[src/rtl/ppu_pkg.sv]
// Shared PPU definitions: element width default, max-pool FSM states and
// the signed/unsigned greater-than helper used by every pooling lane.
package ppu_pkg;

    localparam int DATA_W = 8;

    // Operand width for the compare helper. Any element width up to this fits.
    localparam int GT_W = 64;

    typedef enum logic {
        IDLE  = 1'b0,
        ACCUM = 1'b1
    } state_e;

    // Strict a > b for zero-extended operands whose real width is 'width'.
    // Flipping the element sign bit turns a two's-complement order into an
    // unsigned one, so a single unsigned compare serves both modes.
    function automatic logic greater(
        input logic [GT_W-1:0] a,
        input logic [GT_W-1:0] b,
        input logic            is_signed,
        input int              width
    );
        logic [GT_W-1:0] flip;
        flip = '0;
        if (is_signed) begin
            flip[width-1] = 1'b1;
        end
        return (a ^ flip) > (b ^ flip);
    endfunction

endpackage

[src/rtl/maxpool_accum_qint_lane.sv]
// One pooling lane: running-max register plus the compare that feeds it.
// 'result' is the lane maximum including the beat currently on din, so the
// top can load it straight into out_data on the last beat of a window.
// With MAXPOOL_RELU_EN defined, negative signed maxima are clamped to zero.
module maxpool_lane
    import ppu_pkg::*;
#(
    parameter int DATA_W = ppu_pkg::DATA_W
) (
    input  logic              clk,
    input  logic              rst,
    input  logic              load,
    input  logic              update,
    input  logic              first,
    input  logic              is_signed,
    input  logic [DATA_W-1:0] din,
    output logic [DATA_W-1:0] result
);

    logic [DATA_W-1:0] max_q;
    logic [DATA_W-1:0] winner;
    logic              din_wins;

    // Pick the larger of stored max and incoming element; ties keep the store.
    always_comb begin
        din_wins = greater(GT_W'(din), GT_W'(max_q), is_signed, DATA_W);
        winner   = (first || din_wins) ? din : max_q;
`ifdef MAXPOOL_RELU_EN
        result   = (is_signed && winner[DATA_W-1]) ? '0 : winner;
`else
        result   = winner;
`endif
    end

    // Max register: loaded by the first beat of a window, raised by later ones.
    always_ff @(posedge clk) begin
        if (rst) begin
            max_q <= '0;
        end else if (load) begin
            max_q <= din;
        end else if (update && din_wins) begin
            max_q <= din;
        end
    end

endmodule

[src/rtl/maxpool_accum_qint.sv]
// Multi-lane window max-pool accumulator. Collects cfg_win_len input beats,
// keeps a per-lane maximum and emits one packed result beat per window.
// Optional build macro: MAXPOOL_RELU_EN (fused ReLU on signed results).
//
// Handshake: a beat moves on a stream when its valid and ready are both high
// at a rising clk edge; valid never depends on ready, while in_ready is
// !out_valid || out_ready and so follows out_ready combinationally.
module maxpool_accum_qint
    import ppu_pkg::*;
#(
    parameter int DATA_W  = ppu_pkg::DATA_W,
    parameter int LANES   = 4,
    parameter int WIN_MAX = 16,
    parameter int CNT_W   = $clog2(WIN_MAX + 1)
) (
    input  logic                    clk,
    input  logic                    rst,
    input  logic [CNT_W-1:0]        cfg_win_len,
    input  logic                    cfg_signed,
    input  logic                    abort,
    input  logic                    in_valid,
    output logic                    in_ready,
    input  logic [LANES*DATA_W-1:0] in_data,
    output logic                    out_valid,
    input  logic                    out_ready,
    output logic [LANES*DATA_W-1:0] out_data,
    output logic                    busy
);

    state_e                  state_q, state_d;
    logic [CNT_W-1:0]        count_q, count_d;
    logic [CNT_W-1:0]        len_q, len_d;
    logic                    sgn_q, sgn_d;
    logic [CNT_W-1:0]        len_norm;
    logic                    accept, take, finish;
    logic                    lane_load, lane_update, lane_first, lane_signed;
    logic                    out_valid_d;
    logic [LANES*DATA_W-1:0] out_data_d;
    logic [LANES*DATA_W-1:0] lane_result;

    assign in_ready = !out_valid || out_ready;
    assign accept   = in_valid && in_ready;
    assign take     = out_valid && out_ready;
    assign busy     = (state_q == ACCUM);

    // Window length as used: zero means one beat, oversize clamps to WIN_MAX.
    always_comb begin
        if (cfg_win_len == '0) begin
            len_norm = CNT_W'(1);
        end else if (cfg_win_len > CNT_W'(WIN_MAX)) begin
            len_norm = CNT_W'(WIN_MAX);
        end else begin
            len_norm = cfg_win_len;
        end
    end

    // Next-state, counter, lane controls and output-register updates.
    always_comb begin
        state_d     = state_q;
        count_d     = count_q;
        len_d       = len_q;
        sgn_d       = sgn_q;
        lane_load   = 1'b0;
        lane_update = 1'b0;
        lane_first  = (state_q == IDLE);
        lane_signed = (state_q == IDLE) ? cfg_signed : sgn_q;
        finish      = 1'b0;

        if (abort) begin
            // Any beat accepted alongside abort is dropped on purpose.
            state_d = IDLE;
            count_d = '0;
        end else if (accept) begin
            case (state_q)
                IDLE: begin
                    len_d = len_norm;
                    sgn_d = cfg_signed;
                    if (len_norm == CNT_W'(1)) begin
                        finish = 1'b1;
                    end else begin
                        lane_load = 1'b1;
                        count_d   = CNT_W'(1);
                        state_d   = ACCUM;
                    end
                end
                ACCUM: begin
                    if (count_q + CNT_W'(1) == len_q) begin
                        finish  = 1'b1;
                        count_d = '0;
                        state_d = IDLE;
                    end else begin
                        lane_update = 1'b1;
                        count_d     = count_q + CNT_W'(1);
                    end
                end
                default: begin
                    state_d = IDLE;
                    count_d = '0;
                end
            endcase
        end

        // A new result can only load while the old one is gone or leaving.
        if (finish) begin
            out_valid_d = 1'b1;
            out_data_d  = lane_result;
        end else begin
            out_valid_d = take ? 1'b0 : out_valid;
            out_data_d  = out_data;
        end
    end

    // State, counter, latched config and result registers.
    always_ff @(posedge clk) begin
        if (rst) begin
            state_q   <= IDLE;
            count_q   <= '0;
            len_q     <= CNT_W'(1);
            sgn_q     <= 1'b0;
            out_valid <= 1'b0;
            out_data  <= '0;
        end else begin
            state_q   <= state_d;
            count_q   <= count_d;
            len_q     <= len_d;
            sgn_q     <= sgn_d;
            out_valid <= out_valid_d;
            out_data  <= out_data_d;
        end
    end

    for (genvar g = 0; g < LANES; g++) begin : g_lane
        maxpool_lane #(
            .DATA_W(DATA_W)
        ) u_lane (
            .clk      (clk),
            .rst      (rst),
            .load     (lane_load),
            .update   (lane_update),
            .first    (lane_first),
            .is_signed(lane_signed),
            .din      (in_data[g*DATA_W +: DATA_W]),
            .result   (lane_result[g*DATA_W +: DATA_W])
        );
    end

endmodule

[config.mk]
export PLATFORM = ihp-sg13g2
export DESIGN_NAME = maxpool_accum_qint
export DESIGN_NICKNAME = d
export VERILOG_FILES = /design/src/rtl/ppu_pkg.sv /design/src/rtl/maxpool_accum_qint_lane.sv /design/src/rtl/maxpool_accum_qint.sv
export SDC_FILE = /design/constraint.sdc
export NUM_CORES = 1
export LEC_CHECK = 0
export ABC_AREA = 1
export ABC_CLOCK_PERIOD_IN_PS = 2160
export BUFFER_PORTS_ARGS = -buffer_cell sg13g2_buf_2
export CORE_MARGIN = 20
export CORE_UTILIZATION = 58
export CTS_BUF_LIST = sg13g2_buf_8 sg13g2_buf_16
export DETAILED_ROUTE_END_ITERATION = 6
export HOLD_SLACK_MARGIN = 0.05
export PLACE_DENSITY = 0.82
export SETUP_SLACK_MARGIN = 0.2
export SLEW_MARGIN = 20
export SYNTH_ARGS = -nofsm -noshare
export SYNTH_HDL_FRONTEND = slang
export SYNTH_SLANG_ARGS = --single-unit
[constraint.sdc]
create_clock -name clk -period 2.16 [get_ports clk]
set_clock_uncertainty 0.1 [all_clocks]
set_input_delay 0.216 -clock clk [delete_from_list [all_inputs] [get_ports clk]]
set_output_delay 0.216 -clock clk [all_outputs]
set_load 0.01 [all_outputs]
[ihp-sg13g2_excerpts/config.mk]
# Excerpt of ihp-sg13g2/config.mk
# A value set with ?= is a default, which the design's own settings replace.
export DONT_USE_CELLS += \
sg13g2_lgcp_1 \
sg13g2_sighold \
sg13g2_slgcp_1 \
sg13g2_dfrbp_2
export MIN_ROUTING_LAYER    ?= Metal2
export MAX_ROUTING_LAYER    ?= Metal5
[ihp-sg13g2_excerpts/tech.lef]
# Excerpt of ihp-sg13g2/lef/sg13g2_tech.lef
LAYER Metal1
  TYPE ROUTING ;
  DIRECTION HORIZONTAL ;
  PITCH 0.42 ;
  WIDTH 0.16 ;
END Metal1
LAYER Metal2
  TYPE ROUTING ;
  DIRECTION VERTICAL ;
  PITCH 0.48 ;
  WIDTH 0.20 ;
END Metal2
LAYER Metal3
  TYPE ROUTING ;
  DIRECTION HORIZONTAL ;
  PITCH 0.42 ;
  WIDTH 0.20 ;
END Metal3
LAYER Metal4
  TYPE ROUTING ;
  DIRECTION VERTICAL ;
  PITCH 0.48 ;
  WIDTH 0.20 ;
END Metal4
LAYER Metal5
  TYPE ROUTING ;
  DIRECTION HORIZONTAL ;
  PITCH 0.42 ;
  WIDTH 0.20 ;
END Metal5
# Excerpt of ihp-sg13g2/lef/sg13g2_stdcell.lef
SITE CoreSite
  CLASS CORE ;
  SIZE 0.48 BY 3.78 ;
END CoreSite
[ihp-sg13g2_excerpts/setRC.tcl]
# Excerpt of ihp-sg13g2/setRC.tcl
# Resistance in kohm and capacitance in pF, per um of wire. Final timing uses extracted values instead.
set_layer_rc -layer Metal2 -resistance 2.53519E-03 -capacitance 1.69121E-04
set_layer_rc -layer Metal3 -resistance 1.54329E-03 -capacitance 1.82832E-04
set_layer_rc -layer Metal4 -resistance 6.31424E-04 -capacitance 1.66454E-04
set_layer_rc -layer Metal5 -resistance 6.84051E-04 -capacitance 8.57431E-05
set_wire_rc -signal -resistance 2.07259E-03 -capacitance 1.73072E-04
set_wire_rc -clock -resistance 2.48603E-03 -capacitance 1.44812E-04
[ihp-sg13g2_excerpts/cells.lib]
/* Excerpt of the cell library that the flow read, with its values unchanged. Cells: for some kinds
   of gate, the type with the most total area after synthesis of run 1. Some cells of the worst
   setup path after layout of run 1 are included. Delay tables are given for some arcs of that path.
   The other tables are samples, cut to their first index points. Everything else is left out. */
/* ihp-sg13g2/lib/sg13g2_stdcell_typ_1p20V_25C.lib */
library (sg13g2_stdcell_typ_1p20V_25C) {
  delay_model : table_lookup;
  capacitive_load_unit (1,pf);
  leakage_power_unit : "1pW";
  time_unit : "1ns";
  voltage_unit : "1V";
  input_threshold_pct_fall : 50;
  input_threshold_pct_rise : 50;
  nom_temperature : 25;
  nom_voltage : 1.2;
  output_threshold_pct_fall : 50;
  output_threshold_pct_rise : 50;
  slew_lower_threshold_pct_fall : 20;
  slew_lower_threshold_pct_rise : 20;
  slew_upper_threshold_pct_fall : 80;
  slew_upper_threshold_pct_rise : 80;
  operating_conditions (sg13g2_stdcell_typ_1p20V_25C) {
    process : 1;
    temperature : 25;
    voltage : 1.2;
  }
  power_lut_template (POWER_7x7ds1) {
    variable_1 : input_transition_time;
    variable_2 : total_output_net_capacitance;
  }
  lu_table_template (TIMING_DELAY_7x7ds1) {
    variable_1 : input_net_transition;
    variable_2 : total_output_net_capacitance;
  }
  power_lut_template (passive_POWER_7x1ds1) {
    variable_1 : input_transition_time;
  }
  cell (sg13g2_buf_2) {
    area : 9.072;
    pin (X) {
      direction : "output";
      function : "A";
      timing () {
        related_pin : "A";
        timing_sense : positive_unate;
        timing_type : combinational;
        cell_fall (TIMING_DELAY_7x7ds1) {
          index_1 ("0.0186, 0.0966, 0.174, 0.3294, 0.6408, 1.263, 2.5074");
          index_2 ("0.001, 0.0468, 0.078, 0.1296, 0.216, 0.36, 0.6");
          values ( \
            "0.0610477, 0.122568, 0.157706, 0.215185, 0.311077, 0.470558, 0.736255", \
            "0.0973287, 0.160149, 0.195372, 0.252816, 0.348678, 0.508213, 0.773823", \
            "0.121182, 0.185907, 0.221283, 0.278717, 0.374545, 0.533945, 0.799671", \
            "0.154834, 0.224317, 0.259635, 0.317004, 0.4127, 0.572011, 0.837483", \
            "0.200369, 0.278554, 0.314848, 0.371552, 0.466412, 0.625818, 0.890958", \
            "0.25536, 0.348347, 0.386094, 0.442896, 0.537948, 0.696205, 0.961124", \
            "0.323575, 0.436744, 0.478766, 0.539276, 0.635419, 0.794093, 1.05872" \
          );
        }
      }
    }
    pin (A) {
      direction : "input";
      capacitance : 0.00261926;
      rise_capacitance : 0.002663;
      fall_capacitance : 0.00257552;
    }
  }
  cell (sg13g2_dfrbpq_1) {
    area : 48.9888;
    cell_leakage_power : 510.516;
    pin (Q) {
      direction : "output";
      function : "IQ";
    }
    pin (CLK) {
      direction : "input";
      capacitance : 0.00276968;
      rise_capacitance : 0.00296935;
      fall_capacitance : 0.00253673;
      internal_power () {
        rise_power (passive_POWER_7x1ds1) {
          index_1 ("0.0186, 0.0966");
          values ( \
            "0.0110468, 0.0106605" \
          );
        }
      }
    }
    pin (D) {
      direction : "input";
      capacitance : 0.00141962;
      rise_capacitance : 0.00140953;
      fall_capacitance : 0.00142972;
    }
    pin (RESET_B) {
      direction : "input";
      capacitance : 0.00508666;
      rise_capacitance : 0.00509659;
      fall_capacitance : 0.00507838;
    }
    ff (IQ,IQN) {
      clear : "RESET_B'";
      clocked_on : "CLK";
      next_state : "D";
    }
  }
  cell (sg13g2_inv_1) {
    area : 5.4432;
    cell_leakage_power : 63.0032;
    pin (Y) {
      direction : "output";
      function : "!(A)";
    }
    pin (A) {
      direction : "input";
      capacitance : 0.00286745;
      rise_capacitance : 0.0029192;
      fall_capacitance : 0.00281571;
    }
  }
  cell (sg13g2_nand2_1) {
    area : 7.2576;
    cell_leakage_power : 81.2456;
    pin (Y) {
      direction : "output";
      function : "!(A*B)";
      internal_power () {
        related_pin : "B";
        rise_power (POWER_7x7ds1) {
          index_1 ("0.0186, 0.0966");
          index_2 ("0.001, 0.0234");
          values ( \
            "0.00191815, 0.00206323", \
            "0.00176814, 0.00192937" \
          );
        }
      }
    }
    pin (A) {
      direction : "input";
      capacitance : 0.00288593;
      rise_capacitance : 0.00292764;
      fall_capacitance : 0.00284422;
    }
    pin (B) {
      direction : "input";
      capacitance : 0.00297812;
      rise_capacitance : 0.00309603;
      fall_capacitance : 0.0028602;
    }
  }
  cell (sg13g2_nor2_1) {
    area : 7.2576;
    cell_leakage_power : 82.9235;
    pin (Y) {
      direction : "output";
      function : "!(A+B)";
      timing () {
        related_pin : "B";
        timing_sense : negative_unate;
        timing_type : combinational;
        cell_fall (TIMING_DELAY_7x7ds1) {
          index_1 ("0.0186, 0.0966, 0.174, 0.3294, 0.6408, 1.263, 2.5074");
          index_2 ("0.001, 0.0234, 0.039, 0.0648, 0.108, 0.18, 0.3");
          values ( \
            "0.0219387, 0.0737406, 0.108211, 0.165142, 0.260506, 0.419373, 0.68405", \
            "0.0431965, 0.119781, 0.157191, 0.215366, 0.310773, 0.469518, 0.734276", \
            "0.0545436, 0.154157, 0.198188, 0.261703, 0.359724, 0.518755, 0.783124", \
            "0.0688692, 0.205559, 0.262306, 0.339533, 0.449556, 0.615191, 0.880689", \
            "0.0873237, 0.280785, 0.358076, 0.459941, 0.597672, 0.790102, 1.0737", \
            "0.10902, 0.384406, 0.495475, 0.63532, 0.822689, 1.06863, 1.40788", \
            "0.131103, 0.515321, 0.67762, 0.882984, 1.14255, 1.48329, 1.92656" \
          );
        }
      }
    }
    pin (A) {
      direction : "input";
      capacitance : 0.00304068;
      rise_capacitance : 0.00301218;
      fall_capacitance : 0.00306918;
    }
    pin (B) {
      direction : "input";
      capacitance : 0.00291906;
      rise_capacitance : 0.00299277;
      fall_capacitance : 0.00284534;
    }
  }
  cell (sg13g2_o21ai_1) {
    area : 9.072;
    pin (Y) {
      direction : "output";
      function : "!((A1+A2)*B1)";
      timing () {
        related_pin : "A2";
        timing_sense : negative_unate;
        timing_type : combinational;
        cell_fall (TIMING_DELAY_7x7ds1) {
          index_1 ("0.0186, 0.0966, 0.174, 0.3294, 0.6408, 1.263, 2.5074");
          index_2 ("0.001, 0.0234, 0.039, 0.0648, 0.108, 0.18, 0.3");
          values ( \
            "0.0393224, 0.133673, 0.19786, 0.304057, 0.481726, 0.777599, 1.27088", \
            "0.0625656, 0.168741, 0.233757, 0.340186, 0.518086, 0.81456, 1.30742", \
            "0.0752713, 0.197652, 0.26575, 0.373535, 0.551716, 0.848064, 1.34173", \
            "0.0903018, 0.244209, 0.320506, 0.435625, 0.617644, 0.914489, 1.40805", \
            "0.105905, 0.314431, 0.408094, 0.540585, 0.739224, 1.04678, 1.54334", \
            "0.119384, 0.412472, 0.536391, 0.703169, 0.938571, 1.28172, 1.80436", \
            "0.127418, 0.532428, 0.707497, 0.935265, 1.23622, 1.65535, 2.25106" \
          );
        }
      }
    }
    pin (A1) {
      direction : "input";
      capacitance : 0.00337155;
      rise_capacitance : 0.00346418;
      fall_capacitance : 0.00327892;
    }
    pin (A2) {
      direction : "input";
      capacitance : 0.0033406;
      rise_capacitance : 0.00352754;
      fall_capacitance : 0.00315366;
    }
    pin (B1) {
      direction : "input";
      capacitance : 0.00320963;
      rise_capacitance : 0.00329962;
      fall_capacitance : 0.00311964;
    }
  }
}
[Word level (Yosys, flattened, before mapping)]
Index checks and enable logic that the tools add are counted.
Storage, ports and cells
  register bits after elaboration: 77
  input bits: 43
  output and inout bits: 35
  logic and storage cells: 86
Cells by class
  add/sub/neg operators: 1
  $lt $le $gt $ge: 5
  equal/unequal tests: 3
  muxes and demuxes: 35
  bitwise gates (word level): 10
  reductions and logical operators: 22
Operators by type and width (count)
  64-bit > comparator: 4
  8-bit 2-to-1 mux: 12
  8-bit XOR: 8
  5-bit 2-to-1 mux: 4
  1-bit 2-to-1 mux: 16
  5-bit case mux with 2 select lines: 1
  2-bit nonzero test: 5
  1-bit logical AND: 6
  5-bit by 1-bit adder with 5-bit output, second input constant: 1
  5-bit by 1-bit == test with 1-bit output, second input constant: 1
  5-bit == test: 1
  5-bit > comparator, second input constant: 1
  5-bit zero test: 1
  1-bit logical OR: 5
  1-bit case mux with 2 select lines: 2
  2-bit AND reduction: 2
  3-bit AND reduction: 1
  2-bit != test, second input constant: 1
  1-bit NOT: 2
  2-bit OR reduction: 1
  1-bit zero test: 1

[Logic depth before layout (Yosys ltp)]
Gate-level depths: netlist of run 1.
  depth after elaboration: 9
  mapped depth: 17
  mapped depth without buffers: 16

[Cells and area by module]
From an unflattened synthesis of run 1, not the netlist that was laid out.
Second synthesis, totals
  cell total of the unflattened synthesis: 725
  area, all modules: 9396.4 um^2
Modules (own cells, without submodules)
  maxpool_lane: times used 4, cells an instance 104, area each 1257.3 um^2, seq. area each 391.9 um^2
  maxpool_accum_qint: times used 1, cells an instance 309, area each 4367.1 um^2, seq. area each 2204.5 um^2

[Least setup slack after synthesis of run 1]
Ideal clock, no wire load.
  kind: register to register
  start: register count_q[0]
  end: register out_data[22]
  library setup time: 120 ps
  data arrival time: 1296 ps
  required time: 1940 ps
  setup slack: 644 ps
  cell stages (with the launch flop): 17
  path buffers: 3
  period minus slack after synthesis: 1516 ps
  path through: dfrbpq_1 buf_8 nand3_1 nand2_1 nand2_2 xnor2_1 nand2_2 inv_1 nand2_1 nand2_2 nand2_1 nor2_1 buf_4 buf_2 nand2_1 nor2_1 nor2_1
Between the ends
  longest elaborated chain between the ends: 6
RTL lines
  start, declared: RTL line maxpool_accum_qint.sv:31  | logic [CNT_W-1:0] count_q, count_d;
  start signal, assigned: RTL line maxpool_accum_qint.sv:124  | count_q <= count_d;
  5-bit by 1-bit adder with 5-bit output: RTL line maxpool_accum_qint.sv:87  | if (count_q + CNT_W'(1) == len_q) begin
  5-bit == test: RTL line maxpool_accum_qint.sv:87
  1-bit 2-to-1 mux: RTL line maxpool_accum_qint.sv:87
  1-bit case mux with 2 select lines: RTL line maxpool_accum_qint.sv:74  | case (state_q)
  1-bit 2-to-1 mux: RTL line maxpool_accum_qint.sv:73  | end else if (accept) begin
  1-bit 2-to-1 mux: RTL line maxpool_accum_qint.sv:69  | if (abort) begin
  end signal, assigned: RTL line maxpool_accum_qint.sv:128  | out_data <= out_data_d;
  end, declared: RTL line maxpool_accum_qint.sv:26  | output logic [LANES*DATA_W-1:0] out_data,
No other way between the ends.
A chain may end at the register's enable or synchronous reset.

[Worst setup path in the final report of run 1]
  start: input cfg_win_len[3]
  end: register out_data[4]
Between the ends
  longest elaborated chain between the ends: 8
  elaborated cells between the ends (all ways): 9
  classes of those cells: 1 x order compare; 1 x eq/ne; 6 x mux; 1 x reduce/logical
RTL lines
  start, declared: RTL line maxpool_accum_qint.sv:18  | input logic [CNT_W-1:0] cfg_win_len,
  5-bit > comparator: RTL line maxpool_accum_qint.sv:50  | end else if (cfg_win_len > CNT_W'(WIN_MAX)) begin
  5-bit 2-to-1 mux: RTL line maxpool_accum_qint.sv:50
  5-bit 2-to-1 mux (*): RTL line maxpool_accum_qint.sv:48  | if (cfg_win_len == '0) begin
  5-bit by 1-bit == test with 1-bit output (*): RTL line maxpool_accum_qint.sv:78  | if (len_norm == CNT_W'(1)) begin
  1-bit 2-to-1 mux (*): RTL line maxpool_accum_qint.sv:78
  1-bit case mux with 2 select lines (*): RTL line maxpool_accum_qint.sv:74
  1-bit 2-to-1 mux (*): RTL line maxpool_accum_qint.sv:73
  1-bit 2-to-1 mux (*): RTL line maxpool_accum_qint.sv:69
Mark *: on every way between the ends. The rest lies on a longest branch, timed or not.

[The excerpt's cells in the synthesized netlist of run 1]
Instances and area
  dfrbpq_1: count 77, area 3772.1 um^2
  nand2_1: count 165, area 1197.5 um^2
  nor2_1: count 138, area 1001.5 um^2
  inv_1: count 80, area 435.5 um^2
  o21ai_1: count 31, area 281.2 um^2
  buf_2: count 8, area 72.6 um^2
  types not in the excerpt (20): count 184, area 1848.1 um^2
  total: count 683, area 8608.5 um^2

[Slew, load and delay along the final worst setup path of run 1]
With extracted wires. A load is pins plus wire; the timer also models wire resistance, so a delay can differ from the table's value at that load.
Start of the path
  kind: input to register
  input arrival: 0.2160 ns
Arcs
  dlygate4sd3_1: timing arc A to X, edges fall to fall, input wire delay 0.0001 ns, slew at the input 0.0002 ns, load 0.0035 pF, arc delay 0.3573 ns, output arrival 0.5734 ns
  buf_2: timing arc A to X, edges fall to fall, input wire delay 0.0000 ns, slew at the input 0.0382 ns, load 0.0124 pF, arc delay 0.0855 ns, output arrival 0.6590 ns
  nor4_1: timing arc C to Y, edges fall to rise, input wire delay 0.0002 ns, slew at the input 0.0317 ns, load 0.0208 pF, arc delay 0.3383 ns, output arrival 0.9975 ns
  nor2_1: timing arc B to Y, edges rise to fall, input wire delay 0.0002 ns, slew at the input 0.3918 ns, load 0.0058 pF, arc delay 0.1041 ns, output arrival 1.1017 ns
  nor2_1: timing arc B to Y, edges fall to rise, input wire delay 0.0000 ns, slew at the input 0.0808 ns, load 0.0125 pF, arc delay 0.1265 ns, output arrival 1.2283 ns
  nand2_1: timing arc B to Y, edges rise to fall, input wire delay 0.0001 ns, slew at the input 0.1240 ns, load 0.0066 pF, arc delay 0.0924 ns, output arrival 1.3208 ns
  nor2_2: timing arc B to Y, edges fall to rise, input wire delay 0.0001 ns, slew at the input 0.0584 ns, load 0.0138 pF, arc delay 0.0845 ns, output arrival 1.4053 ns
  buf_8: timing arc A to X, edges rise to rise, input wire delay 0.0002 ns, slew at the input 0.0776 ns, load 0.0457 pF, arc delay 0.1013 ns, output arrival 1.5069 ns
  buf_2: timing arc A to X, edges rise to rise, input wire delay 0.0016 ns, slew at the input 0.0371 ns, load 0.0356 pF, arc delay 0.1178 ns, output arrival 1.6263 ns
  buf_1: timing arc A to X, edges rise to rise, input wire delay 0.0005 ns, slew at the input 0.0816 ns, load 0.0235 pF, arc delay 0.1428 ns, output arrival 1.7696 ns
  o21ai_1: timing arc A2 to Y, edges rise to fall, input wire delay 0.0002 ns, slew at the input 0.1021 ns, load 0.0041 pF, arc delay 0.0784 ns, output arrival 1.8482 ns
  nor2_1: timing arc B to Y, edges fall to rise, input wire delay 0.0000 ns, slew at the input 0.0576 ns, load 0.0038 pF, arc delay 0.0640 ns, output arrival 1.9123 ns
At the end point
  data arrival time: 1.9123 ns
  required time: 2.2328 ns
  setup slack: 0.3205 ns

==> impl_metrics.toml, run 1 <==
[clocking]
clkSlewWorstSetupHoldPaths_ps = 30
cts_buffers = 17
root_buffer = "buf_8"
clock_latency_ps = 300
ctsHtreeMaxLevel = 4
cts_tree = "done"
cts_max_path_buffers = 2
clock-sinks = 77

[yosys]
yosysUniqueCellTypes = 26
synthCells = 683
ys_seq_elements = 77
avgSynthCellArea_um2 = 12.6
synth_area_um2 = 8610
synth-warning-count = 1
ys_seq_area_share_pct = 43.8

[layout]
multi_input_area_um2 = 4120
drive_gt1_share_pct = 13.8
syn_to_final_growth_pct = 28.6
seq_area_um2 = 3780
n_antenna_cell = 0
final_nets = 932
n_fill_cell = 645
stdcell_count = 890

[placed_design]
place.gp.congestion = 0.534
port-buffer-count = 77
dp_hpwl_um = 12800
placed_cells = 844
dp_slack_ps = 215

[sta]
maxSlewViolCount = 0
worst_slack_ps = 320
hold_viol = 0
tightest_slew_ps = 392
tns_ps = 0
fin_crit_ps = 1840
setup_viol = 0
whs_ps = 78.5
slew-limit-headroom_pct = 84.4
fmax_mhz = 544
fin_crit_sh_pct = 85.2
drv_fanout = 1
rsz0062_at_grt = "false"

[floorplanning]
die_height_um = 162
start_util_pct = 60.5
taps = 0
die_x_um = 162
die_area_um2 = 26200
fp-row-count = 31
fp.coreArea_um2 = 14200
ios = 78

[run]
maxCapViolCount = 0

[worst_setup_path]
worstSetupPathType = "input port to flip-flop"
cp_top_family = "buffers and inverters"
crit_buf_inv = 5
cp_cell_sequence = "dlygate4sd3_1, buf_2, nor4_1, nor2_1, nor2_1, nand2_1, nor2_2, buf_8, buf_2, buf_1, o21ai_1, nor2_1"
cp.required_ps = 2230
start_kind = "input port"
arrival_ps = 1910
max_stage_delay_ps = 360
crit_fanout = 8
worst_path_max_delay_cell = "dlygate4sd3_1"
end_kind = "flip-flop"
cp_common_cell = "nor2_1"

[detailed_routing]
post_drt_wl_per_cell_um = 19.2
drt_drc_violations_left = 0
drt_iter0_markers = 271
drtPass1Iterations = 4
wl_um = 17100
vias = 4695
viasPerCell = 5.28
drtAntennaViolNets = 0

[grt]
grt_pass1_vias = 4555
grtUsageTotal_pct = 9.01
antenna_found_initial = 0
overflow = 0
grt_max_degree = 17
grt_pass1_wl_um = 27400

[outcome]
status = "finished with violations"
violations = "fanout limit"

[pwr]
p_total_mw = 4.02
p_per_area_nw_per_um2 = 363
peakVddDrop_uv = 13200
leakage_nw = 267

[worst_hold_path]
hold_path.class = "input port to flip-flop"
## routing by layer
| metal | global-route usage (%) | wire length (um) | vias to the layer above |
|---|---|---|---|
| Metal3 | 13.3 | 7200 | 108 |
| Metal1 | - | - | 2529 |
| Metal4 | 0.0699 | 589 | 0 |
| Metal2 | 24.1 | 9310 | 2058 |
| Metal5 | 0 | 0 | - |
## where the power goes
part	switching (mW)	total, mW	internal, mW
sequential	0.0272	2.05	2.02
combinational	0.232	0.390	0.159
clock	0.471	1.58	1.11
total	0.730	4.02	3.29
## metrics by stage
step	util (%)	instance area, um2
after floorplan	-	9160
after global placement	69.3	9870
after detailed placement	69.3	9870
after CTS	77.4	11000
after global routing	77.8	11100
final	77.8	11100
## flip-flops by register name (all words and copies together), names as in the netlist
signal	flops
out_valid	1
sgn_q	1
g_lane.u_lane.max_q	32
count_q	5
out_data	32
len_q	5
busy	1
## layout by cell type, fill, tap and decap left out, drive strengths merged
cell,netlist,final
xnor2,7,7
inv,80,83
nand3,44,44
dfrbpq,77,77
tiehi,1,77
nand4,1,1
xor2,4,4
a21o,1,1
a221oi,2,2
a21oi,24,24
a22oi,21,21
nor3,4,4
nor2,140,140
nor2b,29,29
buf,30,134
dlygate4sd3,0,24
nand2,177,177
o21ai,31,31
nor4,1,1
nand2b,9,9
## tightest hold or removal path: stages
cell and delay (ps):
buf_2 50, nand2b_1 90, a21oi_1 80
## repair_timing
action | in CTS | in global routing
resized for setup | 1 | 7
setup buffers | 0 | 2
hold buffers | 23 | 1
pin swaps | 1 | 3
endpoints found under the setup margin | 3 | 33
endpoints found under the hold margin | 24 | 1
## cells in the mapped netlist, drive strengths merged
library cell  count  area [um2]
a21o              1        12.7
a21oi            24         229
a221oi            2        29.0
a22oi            21         228
buf              30         294
dfrbpq           77        3770
inv              80         435
nand2           177        1330
nand2b            9        81.6
nand3            44         399
nand4             1        10.9
nor2            140        1020
nor2b            29         263
nor3              4        43.5
nor4              1        10.9
o21ai            31         281
tiehi             1        7.26
xnor2             7         102
xor2              4        58.1
## worst paths after layout
| path | startpoint | endpoint | slack, ps | cells after the start |
|---|---|---|---|---|
| max | cfg_win_len[3] | out_data[4] | 320 | 12 |
| min | out_ready | out_valid | 80 | 3 |
| max reg2reg | count_q[1] | out_data[4] | 340 | 15 |
| min reg2reg | sgn_q | sgn_q | 210 | 2 |
## cell type report
type | instances | share of cell area, %
Clock buffer | 17 | 6.77
Clock inverter | 3 | 0.148
Inverter | 80 | 3.93
Multi-Input combinational cell | 495 | 37.2
Sequential cell | 77 | 34.1
Tie cell | 77 | 5.05
Timing Repair Buffer | 141 | 12.8
## cell families (layout without fill, tap and decap cells)
kind of cell           after synthesis  count (layout)  synth area share (%)
AO/OA/AOI/OAI                       79              79                  9.05
buffers and inverters              110             241                  8.47
XOR/XNOR                            11              11                  1.85
flip-flops                          77              77                  43.8
AND/OR/NAND/NOR                    405             405                  36.7
other                                1              77                0.0843
Power figures use the tool's default switching activity.
==> run 2, diff against run 1 <==
- BUFFER_PORTS_ARGS: -buffer_cell sg13g2_buf_2 -> -buffer_cell sg13g2_buf_1
- CORE_ASPECT_RATIO: unset -> 1.25
==> run 2 against run 1 <==
Effect of this change:
- via count decreased by 0.40%
- fmax rose by 1.8%
- final cell count decreased by 0.79%
- global-route usage about the same
- sequential share of layout area grew 0.85 points
- clock-buffer cell count did not move
- register-to-register slack about the same
- worst hold slack worse by 5.5 ps
- the run still ends with fanout limit unresolved
- first-iteration DRC count grew 6.3%
- sequential power barely moved
==> impl_metrics.toml, run 2 (synthesized netlist as in run 1, its figures left out) <==
[outcome]
status = "finished with violations"
violations = "fanout limit"

[grt]
overflow = 0
grt_pass1_vias = 4523
grtUsageTotal_pct = 8.99
global_route.usage.metal2_pct = 25.1
antenna_found_initial = 0
grt_pass1_wl_um = 27300
grt.busiest_layer = "Metal2"
grtUsagemetal4_pct = 0.193
grt_max_degree = 17
gr-usage-metal3_pct = 12.2

[run]
maxCapViolCount = 0

[worst_setup_path]
cp_common_cell = "nand2_1"
cp_top_family = "simple AND/OR/NAND/NOR gates"
crit_buf_inv = 3
worst_path_max_delay_cell = "dfrbpq_1"
reg2reg_setup_slack_ps = 350
cp_cell_sequence = "nand3_1, nand2_1, nand2_2, xnor2_1, nand2_2, inv_1, nand2_1, nand2_2, nand2_1, nor2_2, buf_8, buf_1, nand2_1, nor2_1, nor2_1"
max_stage_delay_ps = 210
arrival_ps = 1880
start_kind = "flip-flop"
end_kind = "flip-flop"
worstSetupPathType = "flip-flop to flip-flop"
cp.required_ps = 2240
crit_fanout = 8

[detailed_routing]
routedLengthmetal2_um = 9360
drtPass1Iterations = 4
wl_um = 16700
viasPerCell = 5.30
dr_wl_metal3_um = 6580
post_drt_wl_per_cell_um = 19.0
vias = 4676
drt_drc_violations_left = 0
metal4_length_um = 771
drtAntennaViolNets = 0
drt_iter0_markers = 288

[pwr]
peakVddDrop_uv = 7520
leakage_nw = 279
p_per_area_nw_per_um2 = 370

[clocking]
clock-sinks = 77
cts_buffers = 17
cts_max_path_buffers = 2
ctsHtreeMaxLevel = 4
clkSlewWorstSetupHoldPaths_ps = 30
postCtsSetupBuffers = 0
clock_latency_ps = 290
cts_tree = "done"
root_buffer = "buf_8"

[placed_design]
place.gp.congestion = 0.510
dp_hpwl_um = 13100
placed_cells = 847
port-buffer-count = 77
dp_slack_ps = 230

[sta]
rsz0062_at_grt = "false"
setup_viol = 0
worst_slack_ps = 352
tightest_slew_ps = 308
tns_ps = 0
slew-limit-headroom_pct = 87.7
fin_crit_sh_pct = 83.7
fin_crit_ps = 1810
maxSlewViolCount = 0
drv_fanout = 1
fmax_mhz = 553
hold_viol = 0

[layout]
drive_gt1_share_pct = 4.87
stdcell_count = 883
mostFrequentLayoutCells = "165 x nand2_1, 137 x nor2_1, 113 x buf_1, 83 x inv_1, 77 x tiehi"
syn_to_final_growth_pct = 25.5
final_nets = 925
final_common_cell = "nand2_1"
n_antenna_cell = 0
largestRegisters = "g_lane.u_lane.max_q (32), out_data (32)"

[floorplanning]
fp-row-count = 35
die_height_um = 176
taps = 0
fp.coreArea_um2 = 14400
start_util_pct = 60.0
ios = 78
die_area_um2 = 26300
die_x_um = 149

[worst_hold_path]
hold_path.class = "input port to flip-flop"
[run 2: layout make-up]
class,instances,area (um2)
Fill cell,697,3550
Inverter,80,435
Timing Repair Buffer,134,1160
Clock buffer,17,749
Multi-Input combinational cell,495,4110
Clock inverter,3,16.3
Tie cell,77,559
Sequential cell,77,3780
[run 2: per-layer routing]
metal   vias up  share of wire [%]
Metal4        6                4.6
Metal1     2509                  -
Metal2     2017                 56
Metal5        -               0.19
Metal3      144                 39
[run 2: worst register-to-register path, stage by stage, from the launching register on]
cell,delay (ps)
dfrbpq_1,210
nand3_1,160
nand2_1,100
nand2_2,80
xnor2_1,110
nand2_2,80
inv_1,40
nand2_1,80
nand2_2,70
nand2_1,70
nor2_2,130
buf_8,120
buf_1,160
nand2_1,90
nor2_1,60
nor2_1,40
[run 2: what timing repair did]
item	4_1_cts	5_1_grt
hold buffers	16	0
endpoints found under the hold margin	16	0
endpoints found under the setup margin	0	30
resized for setup	0	5
[run 2: worst paths after layout]
| path | endpoint | from | cells past startpoint |
|---|---|---|---|
| worst max register to register | out_data[1] | count_q[2] | 15 |
| worst min-delay path | g_lane[3].u_lane.max_q[5] | in_data[29] | 3 |
| worst min register to register | sgn_q | sgn_q | 2 |
| worst max-delay path | out_data[1] | count_q[2] | 15 |
[run 2: per-stage QoR]
| stage | total power, mW | hold slack (ps) | cell area, um2 | utilization, % |
|---|---|---|---|---|
| after floorplan | 2.30 | 169 | 9160 | - |
| after global placement | 2.39 | 183 | 9760 | 68.0 |
| after detailed placement | 2.40 | 182 | 9760 | 68.0 |
| after CTS | 4.01 | 50.4 | 10800 | 75.2 |
| after global routing | 4.13 | 71.5 | 10800 | 75.3 |
| final | 4.00 | 73.1 | 10800 | 75.3 |
[run 2: power breakdown]
part | total, mW | internal, mW | switching, mW
clock network | 1.58 | 1.11 | 0.471
registers | 2.05 | 2.02 | 0.0276
logic | 0.367 | 0.140 | 0.228
==> run 3, diff against run 2 <==
- ABC_AREA: 1 -> 0
- ABC_CLOCK_PERIOD_IN_PS: 2160 -> 1890
- clock period: 2.16 -> 1.89 ns (I/O delays scaled with it)
==> run 3 against run 2 <==
Effect of this change:
- the flow still finishes with violations (fanout limit)
- combinational power up 17%
- area after synthesis up 4.4%
- sequential share of layout area down 0.88 points
- first-iteration DRC count up 3.8%
- worst setup slack worse by 140 ps
- design area up 2.7%
- via count down 3.4%
- die area up 3.3%
- power up 14%
==> impl_metrics.toml, run 3 <==
[clocking]
cts_max_path_buffers = 2
clock-sinks = 77
cts_buffers = 17
cts_tree = "done"
ctsHtreeMaxLevel = 4
clkSlewWorstSetupHoldPaths_ps = 30
clock_latency_ps = 300
root_buffer = "buf_8"

[floorplanning]
die_x_um = 151
fp.coreArea_um2 = 15100
die_height_um = 179
taps = 0
ios = 78
die_area_um2 = 27100
start_util_pct = 59.6
fp-row-count = 36

[sta]
worst_slack_ps = 210
whs_ps = 76.6
fin_crit_sh_pct = 88.9
tns_ps = 0
hold_viol = 0
setup_viol = 0
maxSlewViolCount = 0
tightest_slew_ps = 386
fin_crit_ps = 1680
fmax_mhz = 595
rsz0062_at_grt = "true"
drv_fanout = 1
slew-limit-headroom_pct = 84.6

[placed_design]
dp_hpwl_um = 13300
port-buffer-count = 77
dp_slack_ps = 20.5
place.gp.congestion = 0.526
dpl_cell_area_um2 = 9860
placed_cells = 744

[grt]
antenna_found_initial = 0
overflow = 0
grt_pass1_wl_um = 28100
grtUsageTotal_pct = 9.12
grt_max_degree = 17
grt_pass1_vias = 4517

[yosys]
yosys_most_used_dff = "dfrbpq_1"
synth.area.mux_share_pct = 12.7
synthTopCellsByCount = "81 x nor2_1, 77 x dfrbpq_1, 66 x inv_1, 63 x mux2_1, 61 x o21ai_1"
yosysUniqueCellTypes = 36
synth_xor_area_share_pct = 0.807
yosysTopAreaCell = "dfrbpq_1"
synth_comb_area_leader = "simple AND/OR/NAND/NOR gates"
ys_seq_elements = 77
synth_area_um2 = 8990
synth_most_common_cell = "nor2_1"
synth_compound_area_share_pct = 15.1
avgSynthCellArea_um2 = 15.3
synthDominantCellAreaShare_pct = 42.0
synthCells = 589
ys_seq_area_share_pct = 42.0
synth_area_leaders = "dfrbpq_1 42%, mux2_1 13%, nor2_1 6.5%, o21ai_1 6.2%, a21oi_1 4.4%"
synth-warning-count = 1
yosys.area_share.simple_pct = 18.8

[layout]
n_fill_cell = 664
mostFrequentLayoutCells = "114 x buf_1, 80 x nor2_1, 77 x tiehi, 72 x dfrbpq_1, 69 x inv_1"
largestRegisters = "g_lane.u_lane.max_q (32), out_data (32)"
drive_gt1_share_pct = 7.60
syn_to_final_growth_pct = 23.4
utilization_pct = 73.5
final_common_cell = "buf_1"
final_nets = 831
n_antenna_cell = 0
stdcell_count = 789
fin_area_um2 = 11100

[outcome]
status = "finished with violations"
violations = "fanout limit"

[worst_hold_path]
hold_path.class = "input port to flip-flop"

[detailed_routing]
wl_um = 17900
viasPerCell = 5.73
drt_drc_violations_left = 0
dr_wl_metal3_um = 7010
routedLengthmetal2_um = 10000
metal4_length_um = 937
vias = 4519
top_layer = "Metal4"
post_drt_wl_per_cell_um = 22.7
drtAntennaViolNets = 0
drtPass1Iterations = 4
drt_iter0_markers = 299

[pwr]
leakage_nw = 329
p_total_mw = 4.56
peakVddDrop_uv = 9560
p_per_area_nw_per_um2 = 411

[worst_setup_path]
worstSetupPathType = "flip-flop to flip-flop"
end_kind = "flip-flop"
arrival_ps = 1750
start_kind = "flip-flop"
crit_fanout = 5
cp.required_ps = 1960

[run]
maxCapViolCount = 0
run 3: cell types whose count changed after synthesis, sizes merged, moves of 24 or more:
cell and delta:
a21oi +24, o21ai +30, nand3 -39, nand2 -153, mux2 +63, nor2 -58
run 3: final timing paths:
check,from,end,slack [ps],depth (start not counted)
worst max-delay path,count_q[4],out_data[31],210,12
worst min-delay path,in_data[8],g_lane[1].u_lane.max_q[0],80,4
worst max register to register,count_q[4],out_data[31],210,12
worst min register to register,count_q[3],count_q[3],200,2
run 3: layout make-up:
type	count	area, um2	share of cell area (%)
sequential	77	3780	34.1
timing repair buffer	142	1320	11.9
clock inverter	3	16.3	0.147
clock buffer	17	749	6.75
multi-input combinational	406	4300	38.8
inverter	67	367	3.30
tie	77	559	5.04
run 3: cell families (layout without fill, tap and decap cells):
| family | after synthesis | in the layout |
|---|---|---|
| mux | 63 | 63 |
| simple gates | 202 | 202 |
| flops | 77 | 77 |
| buf+inv | 105 | 229 |
| compound gates | 136 | 136 |
| xor+xnor | 5 | 5 |
| other cells | 1 | 77 |
run 3: per-layer routing:
layer   up-vias  track usage (%)
Metal1     2339                -
Metal2     2012             25.6
Metal3      168             12.7
Metal4        0            0.157
Metal5        -                0
run 3: timing repair:
| item | CTS | global route |
|---|---|---|
| hold buffers | 6 | 0 |
| endpoints found under the setup margin | 59 | 61 |
| endpoints found under the hold margin | 5 | 0 |
| setup buffers | 4 | 15 |
| pin swaps | 4 | 9 |
| gates resized for setup | 8 | 23 |
run 3: power by group:
| group | total [mW] | switching [mW] | internal [mW] |
|---|---|---|---|
| Sequential | 2.32 | 0.0309 | 2.29 |
| Clock | 1.81 | 0.541 | 1.27 |
| Combinational | 0.428 | 0.230 | 0.198 |
run 3: worst max-delay path: stages (launching register included):
cell	delay, ps
dfrbpq_1	200
xnor2_1	170
and2_1	150
a221oi_1	90
buf_2	110
nor4_2	160
a21o_1	140
buf_8	100
buf_8	70
buf_8	70
buf_1	60
o21ai_1	60
a21oi_1	70
